## src/rtl/control_unit_ext.sv

```systemverilog
// control_unit_ext: PC + IDLE/RUN/WAIT/HALT sequencer and instruction decoder for the accumulator CPU.
// Latency: strobes are combinational from i_Data/state; RAM reads take one extra (WAIT) cycle when MEM_LAT=1.
// Backpressure: i_en=0 freezes state/PC and forces strobes low; HALT holds until reset.
// Ports: i_clk/i_rst (async active-low) clock and reset; i_en run enable; i_Data instruction at o_PC;
//        i_acc_zero/i_acc_neg branch flags; o_PC program address; o_Data sign-extended operand;
//        o_Addr RAM address; sel_A/sel_B/o_op datapath selects; w_acc/w_ram/r_ram strobes;
//        o_halt in HALT; o_illegal sticky undefined-opcode flag.
module control_unit_ext #(
   parameter int BITS    = 16,
   parameter int OPBITS  = 5,
   parameter int PCBITS  = 11,
   parameter int MEM_LAT = 0
) (
   input  logic                     i_clk,
   input  logic                     i_rst,
   input  logic                     i_en,
   input  logic [BITS-1:0]          i_Data,
   input  logic                     i_acc_zero,
   input  logic                     i_acc_neg,
   output logic [PCBITS-1:0]        o_PC,
   output logic [BITS-1:0]          o_Data,
   output logic [BITS-OPBITS-1:0]   o_Addr,
   output logic [1:0]               sel_A,
   output logic                     sel_B,
   output logic [2:0]               o_op,
   output logic                     w_acc,
   output logic                     w_ram,
   output logic                     r_ram,
   output logic                     o_halt,
   output logic                     o_illegal
);
   localparam int DTBITS = BITS - OPBITS;

   typedef enum logic [1:0] {S_IDLE, S_RUN, S_WAIT, S_HALT} state_t;

   state_t              state_q, state_nx;
   logic [PCBITS-1:0]   pc_q, pc_nx;
   logic                ill_q, ill_nx;

   logic [OPBITS-1:0]   opcode;
   logic [DTBITS-1:0]   operand;
   int                  opc;

   logic                dec_wacc, dec_wram, dec_rram, dec_selb;
   logic                dec_take, dec_hlt, dec_ill;
   logic [1:0]          dec_sela;
   logic [2:0]          dec_op;

   assign opcode  = i_Data[BITS-1 -: OPBITS];
   assign operand = i_Data[DTBITS-1:0];
   assign opc     = int'(opcode);

   assign o_Data    = {{OPBITS{operand[DTBITS-1]}}, operand};
   assign o_Addr    = operand;
   assign o_PC      = pc_q;
   assign o_halt    = (state_q == S_HALT);
   assign o_illegal = ill_q;

   // Pure instruction decode, independent of state.
   always_comb begin
      dec_wacc = 1'b0;
      dec_wram = 1'b0;
      dec_rram = 1'b0;
      dec_selb = 1'b0;
      dec_sela = 2'd0;
      dec_op   = 3'd0;
      dec_take = 1'b0;
      dec_hlt  = 1'b0;
      dec_ill  = 1'b0;
      case (opc)
         'h00: dec_hlt = 1'b1;
         'h01: dec_wram = 1'b1;
         'h02: begin dec_rram = 1'b1; dec_wacc = 1'b1; end
         'h03: begin dec_wacc = 1'b1; dec_sela = 2'd1; end
         // Paired ALU ops: even opcode = RAM operand, odd = immediate; pair index is the ALU op.
         'h04, 'h05, 'h06, 'h07, 'h08, 'h09, 'h0A, 'h0B, 'h0C, 'h0D: begin
            dec_wacc = 1'b1;
            dec_sela = 2'd2;
            dec_op   = 3'((opc - 4) >> 1);
            if (opc[0]) dec_selb = 1'b1;
            else        dec_rram = 1'b1;
         end
         'h0E: begin dec_wacc = 1'b1; dec_sela = 2'd2; dec_selb = 1'b1; dec_op = 3'd5; end
         'h0F: begin dec_wacc = 1'b1; dec_sela = 2'd2; dec_selb = 1'b1; dec_op = 3'd6; end
         'h10: dec_take = 1'b1;
         'h11: dec_take = i_acc_zero;
         'h12: dec_take = !i_acc_zero;
         'h13: dec_take = i_acc_neg;
         'h14: ;
         default: dec_ill = 1'b1;
      endcase
   end

   // Sequencing: strobes only leave zero in RUN/WAIT with i_en high.
   always_comb begin
      state_nx = state_q;
      pc_nx    = pc_q;
      ill_nx   = ill_q;
      w_acc    = 1'b0;
      w_ram    = 1'b0;
      r_ram    = 1'b0;
      sel_A    = 2'd0;
      sel_B    = 1'b0;
      o_op     = 3'd0;
      case (state_q)
         S_IDLE: if (i_en) state_nx = S_RUN;
         S_RUN: if (i_en) begin
            if (dec_hlt) begin
               state_nx = S_HALT;
            end else if (MEM_LAT == 1 && dec_rram) begin
               // First half of a slow read: address the RAM, hold PC so i_Data stays put.
               r_ram    = 1'b1;
               sel_A    = dec_sela;
               sel_B    = dec_selb;
               o_op     = dec_op;
               state_nx = S_WAIT;
            end else begin
               w_acc  = dec_wacc;
               w_ram  = dec_wram;
               r_ram  = dec_rram;
               if (dec_wacc || dec_wram || dec_rram) begin
                  sel_A = dec_sela;
                  sel_B = dec_selb;
                  o_op  = dec_op;
               end
               pc_nx  = dec_take ? operand[PCBITS-1:0] : pc_q + PCBITS'(1);
               if (dec_ill) ill_nx = 1'b1;
            end
         end
         S_WAIT: if (i_en) begin
            w_acc    = dec_wacc;
            r_ram    = dec_rram;
            sel_A    = dec_sela;
            sel_B    = dec_selb;
            o_op     = dec_op;
            pc_nx    = pc_q + PCBITS'(1);
            state_nx = S_RUN;
         end
         default: ;
      endcase
   end

   always_ff @(posedge i_clk or negedge i_rst) begin
      if (!i_rst) begin
         state_q <= S_IDLE;
         pc_q    <= '0;
         ill_q   <= 1'b0;
      end else begin
         state_q <= state_nx;
         pc_q    <= pc_nx;
         ill_q   <= ill_nx;
      end
   end
endmodule
```

## config.mk

```make
export PLATFORM = ihp-sg13g2
export DESIGN_NAME = control_unit_ext
export DESIGN_NICKNAME = d
export VERILOG_FILES = /design/src/rtl/control_unit_ext.sv
export SDC_FILE = /design/constraint.sdc
export NUM_CORES = 1
export LEC_CHECK = 0
export BUFFER_PORTS_ARGS = -buffer_cell sg13g2_buf_1
export CORE_MARGIN = 20
export CORE_UTILIZATION = 47
export DETAILED_ROUTE_END_ITERATION = 16
export MAX_ROUTING_LAYER = Metal4
export PLACE_DENSITY = 0.88
export SLEW_MARGIN = 10
export SYNTH_ARGS = -nofsm -noshare
export SYNTH_HDL_FRONTEND = slang
export SYNTH_SLANG_ARGS = --single-unit
```

## constraint.sdc

```tcl
create_clock -name i_clk -period 1.15 [get_ports i_clk]
set_clock_uncertainty 0.05 [all_clocks]
set_input_delay 0.1725 -clock i_clk [delete_from_list [all_inputs] [get_ports i_clk]]
set_output_delay 0.1725 -clock i_clk [all_outputs]
set_load 0.05 [all_outputs]
```

Word-level counts from Yosys, hierarchy flattened. Index checks and enable logic that the tools add are counted.

Add/sub/neg operators: 2. Mux-type cells: 45. Equal/unequal tests: 28. Reduce and logical (&&, ||, !) cells: 16. Bitwise logic cells: 2.

Operators by type and width (number): $mux 11 (4); $eq 5x4->1 const B (8); $logic_not 32->1 (1); $eq 5x5->1 const B (5); $pmux 11 s2 (1); $reduce_or 21->1 (1); $eq 5x3->1 const B (4); $mux 1 (18); $mux 2 (7); $reduce_or 14->1 (1); $mux 3 (4); $pmux 2 s2 (3); $reduce_and 4->1 (3); $reduce_or 12->1 (1); $add 11x1->11 const B (1); $eq 5x2->1 const B (2); $pmux 1 s2 (5); $reduce_or 10->1 (1); $pmux 3 s3 (1); $ne 2x2->1 const B (4); $pmux 3 s2 (1); $eq 5x1->1 const B (1); $eq 2x2->1 const B (2); $pmux 1 s4 (1); 9 further kinds (13).

Flip-flop bits (word level): 14. Input port bits: 21. Output and inout bits: 49. Logic and storage cells: 96.

Longest topological paths before layout. Gate-level depths: netlist of the first run.

Depth in word-level cells: 9. Depth in mapped cells: 7.

Worst setup path before layout of the first run. No wires, ideal clock.

Path type: flip-flop to output port. From: reg state_q[1]. To: out o_op[0]. Cell stages (with the launch flop): 5. Arrival: 1.231 ns. Path slack: -0.303 ns. Buffers on the path: 0. Cells stage by stage: dfrbpq_1 > nor2b_2 > o21ai_1 > nor2_1 > and3_1.

Longest elaborated chain between the ends: 2. Elaborated cells between the ends (all ways): 3.

RTL lines: from (decl) (RTL line 36) `state_t state_q, state_nx;`; from (signal assigned) (RTL line 149) `state_q <= state_nx;`; $eq 2x2->1 / $eq 2x1->1 (equally long branches) (RTL line 105) `case (state_q)`; $pmux 3 s2 * (RTL line 105); to (decl) (RTL line 25) `output logic [2:0] o_op,`.

Every way passes the cells marked *; elsewhere a longest branch is shown, timed or not.

Worst setup path in the final report of the first run.
From: reg state_q[0]. To: out r_ram.

Longest elaborated chain between the ends: 2. Elaborated cells between the ends (all ways): 3.

RTL lines: $eq 2x2->1 / $eq 2x1->1 (equally long branches) (RTL line 105); $pmux 1 s2 * (RTL line 105); to (decl) (RTL line 28) `output logic r_ram,`.

Marked as above.

==> metrics, run 1 <==
status finished, violations left; failing checks negative setup slack; die area 11530 um^2; CP required 930 ps; global route total overflow 0; TritonRoute pass-1 iters 4; Cell variety after synth 33; Critical R2R Launch state_q[0]; r2r setup slk -150 ps; tap cells 0; Max clock buf depth 2; vias in the first global route 1203; shortest clock period the worst path allows after layout 1365 ps; Die Y 107.4 um; fin crit share 118.7%; hold_sp i_Data[0]; TritonCTS clock tree done; Buffers on Ports 69; Finish-stage setup viols 19; Area contributors post-synth dfrbpq_1, buf_1, mux2_1, a22oi_1, inv_1; crit path kind flop to output port; Least-Margin Pin Slew 230.2 ps; Die W 107.4 um; fmax 732.4 MHz; cell accounting for the most synthesized area dfrbpq_1; Initial DRC Count 96; Pwr Density 725.6 nW/um^2; CORE AREA 4318 um^2; worst path arrival time 1140 ps; RSZ-0062 raised after global routing yes; Max-Cap Viols 0; syn_area_per_cell 13.17 um^2; LEAKAGE 0.1142 uW; Cell Chain, Critical Path buf_2, nor2b_2, o21ai_1, buf_2, buf_1, nor4_2, buf_8; post-synth top area share 32.15%; HPWL after DPL 4.105 mm; Top Ports 70; #FFs+latches synth 14; critical path endpoint category output port; area delta synth->final 36.56%; Root Buffer buf_2; max-fanout violation count 0; clk slew on worst S/H paths 80 ps; Hold Fails Final Rpt 0; GPL Wtd Cong 0.6581; share of post-route cells with drive strength above 1 20.51%; H-tree depth 1; Pins Over Slew Limit 0; worst-path fanout max 4; Worst Hold Slack 146.4 ps; Reg-to-Reg End o_PC[2]; dpl cell area 2647 um^2; largest net degree at the start of global routing 9; vias 1266; Min-Delay Path Class input port to flop; Worst R2R Path Depth 9; Ys Warns 1; Max-slew headroom 90.82%; most used cell, CP buf_2; Setup WS post-layout -215.4 ps; Setup crit start kind flop; Slowest-stage cell, CP dfrbpq_2; row count 17; Initial Utilization 49.41%; CTS Sinks 14; CP max stage delay 220 ps; WHS Endpoint o_PC[0]; Post-DRT Antenna Nets 0; DRC errors left 0; CTS buffer count 3; CTS Hold Bufs 0; Worst-Skew Late Latency 180 ps; first-pass GRT wire length 7.732 mm; initial antenna violation count 0; Syn Nets 183; Vias/cell 5.410; Worst Hold Path Cells 3; Worst VDD drop 4.906 mV; post-synthesis sequential area ratio 32.15%; DR WL/cell 23.53 um; Synth Cell Area 2134 um^2; Cells after Synth 162; cell area after layout 2914 um^2; Global Route Usage Sum 8.532%; diode count 0; NumNets Final 256; final wirelength 5.505 mm
## routing by layer
layer | wire length, um | vias to the layer above | track usage (%)
Metal2 | 3133 | 564 | 17.30
Metal5 | 0 | - | -
Metal1 | - | 674 | -
Metal3 | 2187 | 28 | 8.358
Metal4 | 185 | 0 | 0
## layout make-up
class	count	area, um^2
fillers	210	1404
multi-input cells	90	1047
repair buffers	103	1012
flip-flops and latches	14	693.1
inverters	23	127.0
clock buffers	4	34.47
## report_power, final
group | total (uW) | switching, uW | internal, uW
clock network | 161 | 98.7 | 62.2
logic | 950 | 657 | 293
registers | 1000 | 123 | 880
## worst max path at each step
| stage | from | end | slack (ps) | depth (start not counted) |
|---|---|---|---|---|
| floorplan | state_q[1] | o_op[0] | -110 | 4 |
| global placement | i_Data[14] | r_ram | 20 | 6 |
| detailed placement | i_Data[14] | r_ram | 8 | 6 |
| CTS | state_q[0] | sel_A[0] | -120 | 6 |
| global route | state_q[0] | sel_A[0] | -260 | 8 |
| finish | state_q[0] | r_ram | -220 | 7 |
## Yosys cell counts
| master | number |
|---|---|
| a21o_1 | 1 |
| a21oi_1 | 1 |
| a21oi_2 | 1 |
| a22oi_1 | 13 |
| and2_1 | 8 |
| and2_2 | 1 |
| and3_1 | 4 |
| and3_2 | 1 |
| and4_1 | 2 |
| buf_1 | 29 |
| buf_2 | 2 |
| buf_4 | 2 |
| buf_8 | 2 |
| dfrbpq_1 | 14 |
| inv_1 | 22 |
| inv_2 | 1 |
| mux2_1 | 9 |
| mux2_2 | 1 |
| nand2_1 | 3 |
| nand2_2 | 2 |
| nand2b_1 | 3 |
| nand3_1 | 3 |
| nand3b_1 | 2 |
| nand4_1 | 3 |
| nor2_1 | 7 |
| nor2b_1 | 2 |
| nor2b_2 | 2 |
| nor3_1 | 1 |
| nor3_2 | 1 |
| nor4_1 | 3 |
| nor4_2 | 2 |
| o21ai_1 | 13 |
| or2_1 | 1 |
## layout by cell type (no fill, tap or decap)
master    synthesis  final
dfrbpq_2          0      4
dfrbpq_1         14     10
and3_1            4      3
nand3_1           3      3
o21ai_1          13     13
and2_1            8      7
inv_1            22     22
nor4_1            3      1
and2_2            1      2
nor2_2            0      2
nand4_1           3      3
buf_8             2     15
a22oi_1          13     13
nor3_2            1      1
mux2_2            1      1
or2_1             1      1
and4_1            2      2
mux2_1            9      9
nand2_2           2      2
nand3b_1          2      2
buf_1            29     81
nand2_1           3      3
nor4_2            2      4
nor3_1            1      1
nor2b_1           2      2
a21oi_2           1      1
buf_4             2      1
a21oi_1           1      1
inv_2             1      1
nor2b_2           2      2
buf_2             2     10
nor2_1            7      5
and3_2            1      2
nand2b_1          3      3
a21o_1            1      1
## cell families after synthesis
| group | count (synthesis) | synth area share [%] |
|---|---|---|
| flops | 14 | 32.15 |
| buf+inv | 58 | 20.24 |
| simple gates | 51 | 25.18 |
| mux | 10 | 8.590 |
| compound gates | 29 | 13.84 |
## stage by stage
stage	instances	TNS, ps	utilization (%)	setup WS [ps]	power (uW)
after detailed placement	214	0	61.30	7.727	1919
after CTS	225	-581.9	63.53	-123.6	2082
after floorplan	162	-107.8	-	-107.8	1679
final	234	-2349	67.48	-215.4	2114
after global routing	234	-3213	67.48	-257.6	2220
after global placement	214	0	61.30	20.12	1896
## what timing repair did
action,in CTS,in global routing
setup buffers,7,12
endpoints found under the setup margin,8,19
cloned,0,0
resized for setup,5,17
pin swaps,3,13
## critical path, delay by kind of cell (launching register included)
kind	cells	cell delay, ps
AO/OA/AOI/OAI	1	70
AND/OR/NAND/NOR	2	250
flip-flops	1	220
buffers and inverters	4	410
## state kept, by name, summed over array words and instances, names as in the netlist
register / flops
state_q: 2
o_illegal: 1
o_PC: 11
Note: power is estimated with default switching activity, not from simulation.
==> inputs of run 2 (changes only) <==
CELL_PAD_IN_SITES_DETAIL_PLACEMENT = 0   (was unset)
CELL_PAD_IN_SITES_GLOBAL_PLACEMENT = 2   (was unset)
CORE_UTILIZATION = 26   (was 47)
PLACE_DENSITY = 0.85   (was 0.88)
==> run 2 against run 1 <==
Effect of this change:
- design area decreased by 0.37%
- die area grew 48%
- non-clock buffer count shrank 2
- routed wire length down 2.5%
- power increased by 2.3%
- the run still ends with negative setup slack unresolved
- largest cell class unchanged
- largest power group unchanged
- first-iteration DRC count decreased by 59%
- clock power up 29%
- sequential share of layout area is 0.089 points higher
- combinational power is 0.6% higher
- critical path depth is 1 lower
- global-route usage fell by 2.6 points
- critical endpoint is now o_op[0]
==> metrics, run 2 (synthesized netlist as in run 1, its figures left out) <==
worst-path fanout max 7; CP required 930 ps; Hold Fails Final Rpt 0; vias 1219; WL Metal4 10 um; largest net degree at the start of global routing 9; Finish-stage setup viols 4; Buffers on Ports 69; Global Route Usage Sum 5.893%; Setup WS post-layout -22.51 ps; Worst Hold Slack 173.1 ps; Metal2 wire length 2.870 mm; share of post-route cells with drive strength above 1 19.40%; Min-Delay Path Class input port to flop; Top Ports 70; Cell Chain, Critical Path nor2b_2, o21ai_1, buf_4, nor2_2, and3_2, buf_8; DR WL/cell 23.14 um; P_int 1288 uW; max reg flops 11; fin crit share 102.0%; Fill cells 533; die area 17050 um^2; TritonRoute pass-1 iters 4; Post-DRT Antenna Nets 0; RSZ-0062 raised after global routing yes; Die Y 130.6 um; setup TNS -52.16 ps; Pwr Density 745.0 nW/um^2; NumNets Final 254; Root Buffer buf_4; area delta synth->final 36.05%; net switching power 875.0 uW; dpl cell area 2694 um^2; fmax 852.9 MHz; Pins Over Slew Limit 0; dpl ws 19.23 ps; diode count 0; multi-input logic area 1049 um^2; row count 23; Initial Utilization 27.20%; Slowest-stage cell, CP dfrbpq_2; critical path endpoint category output port; shortest clock period the worst path allows after layout 1173 ps; tap cells 0; Initial DRC Count 39; worst path arrival time 950 ps; CP max stage delay 200 ps; DRC errors left 0; Power, Total 2163 uW; H-tree depth 1; most common cell after layout, fill and taps aside buf_1; Max-slew headroom 90.77%; CTS Sinks 14; first-pass GRT wire length 8.078 mm; initial antenna violation count 0; HPWL after DPL 4.523 mm; clk slew on worst S/H paths 50 ps; Gate power share 44.2%; status finished, violations left; final wirelength 5.369 mm; cell area after layout 2903 um^2; Setup crit start kind flop; Sequential Area 693.1 um^2; TritonCTS clock tree done; top layer in use Metal4; crit path kind flop to output port; Metal3 wire length 2.488 mm; max-fanout violation count 0; Worst VDD drop 6.804 mV; CTS buffer count 3; vias in the first global route 1262; Die W 130.6 um; most frequent cells in the layout buf_1, inv_1, buf_8; Max clock buf depth 2; failing checks negative setup slack; CORE AREA 7845 um^2; switch share 40.45%; Flop pwr share 46.2%; Clock power frac 9.6%; GPL Wtd Cong 0.6791; Max-Cap Viols 0; Vias/cell 5.254; global route total overflow 0; Worst-Skew Late Latency 180 ps; Least-Margin Pin Slew 231.5 ps; LEAKAGE 0.3221 uW
-- run 2: cell types whose count changed in the layout (fill, tap and decap cells not counted), sizes merged --
cell  before  now
buf      107  105
-- run 2: final timing paths --
check / startpoint / endpoint / slack, ps / cells after the start
max: state_q[0] / o_op[0] / -20 / 6
min: i_Data[0] / o_PC[0] / 170 / 3
max reg2reg: state_q[1] / o_PC[1] / 20 / 7
min reg2reg: o_illegal / o_illegal / 250 / 1
max in group asynchronous: i_rst / o_illegal / 590 / 2
min in group asynchronous: i_rst / o_PC[2] / 250 / 1
-- run 2: power by group through the flow --
stage                     sequential (uW)  combinational [uW]  clock, uW
after global placement               1000                 928          0
final                                 999                 956        208
after global routing                 1010                1020        230
after detailed placement             1010                 935          0
after CTS                             999                 941        214
after floorplan                      1270                 409          0
-- run 2: per-stage QoR --
| step | std cells | utilization (%) |
|---|---|---|
| finish | 232 | 37.00 |
| global route | 232 | 37.00 |
| CTS | 224 | 35.52 |
| detailed placement | 217 | 34.34 |
| global placement | 217 | 34.34 |
| floorplan | 162 | - |
-- run 2: worst max-delay path, delay by kind of cell, from the launching register on --
family	cells	cell delay, ps
AOI/OAI and AO/OA	1	70
buffers and inverters	2	190
DFF	1	200
and+or+nand+nor	3	300
-- run 2: final cells by class --
cell class | count | share of cell area (%)
multi-input cells | 90 | 36.12
repair buffers | 101 | 33.88
flip-flops and latches | 14 | 23.88
inverters | 23 | 4.375
clock buffers | 4 | 1.750
-- run 2: timing repair --
item	CTS	global route
hold buffers	0	0
resized for setup	5	6
setup buffers	3	8
endpoints found under the setup margin	8	18
pin swaps	0	2
-- run 2: per-layer routing --
metal | global-route usage, % | vias to the layer above
Metal2 | 10.17 | 548
Metal4 | 0 | 0
Metal1 | - | 669
Metal3 | 7.093 | 2
Metal5 | - | -
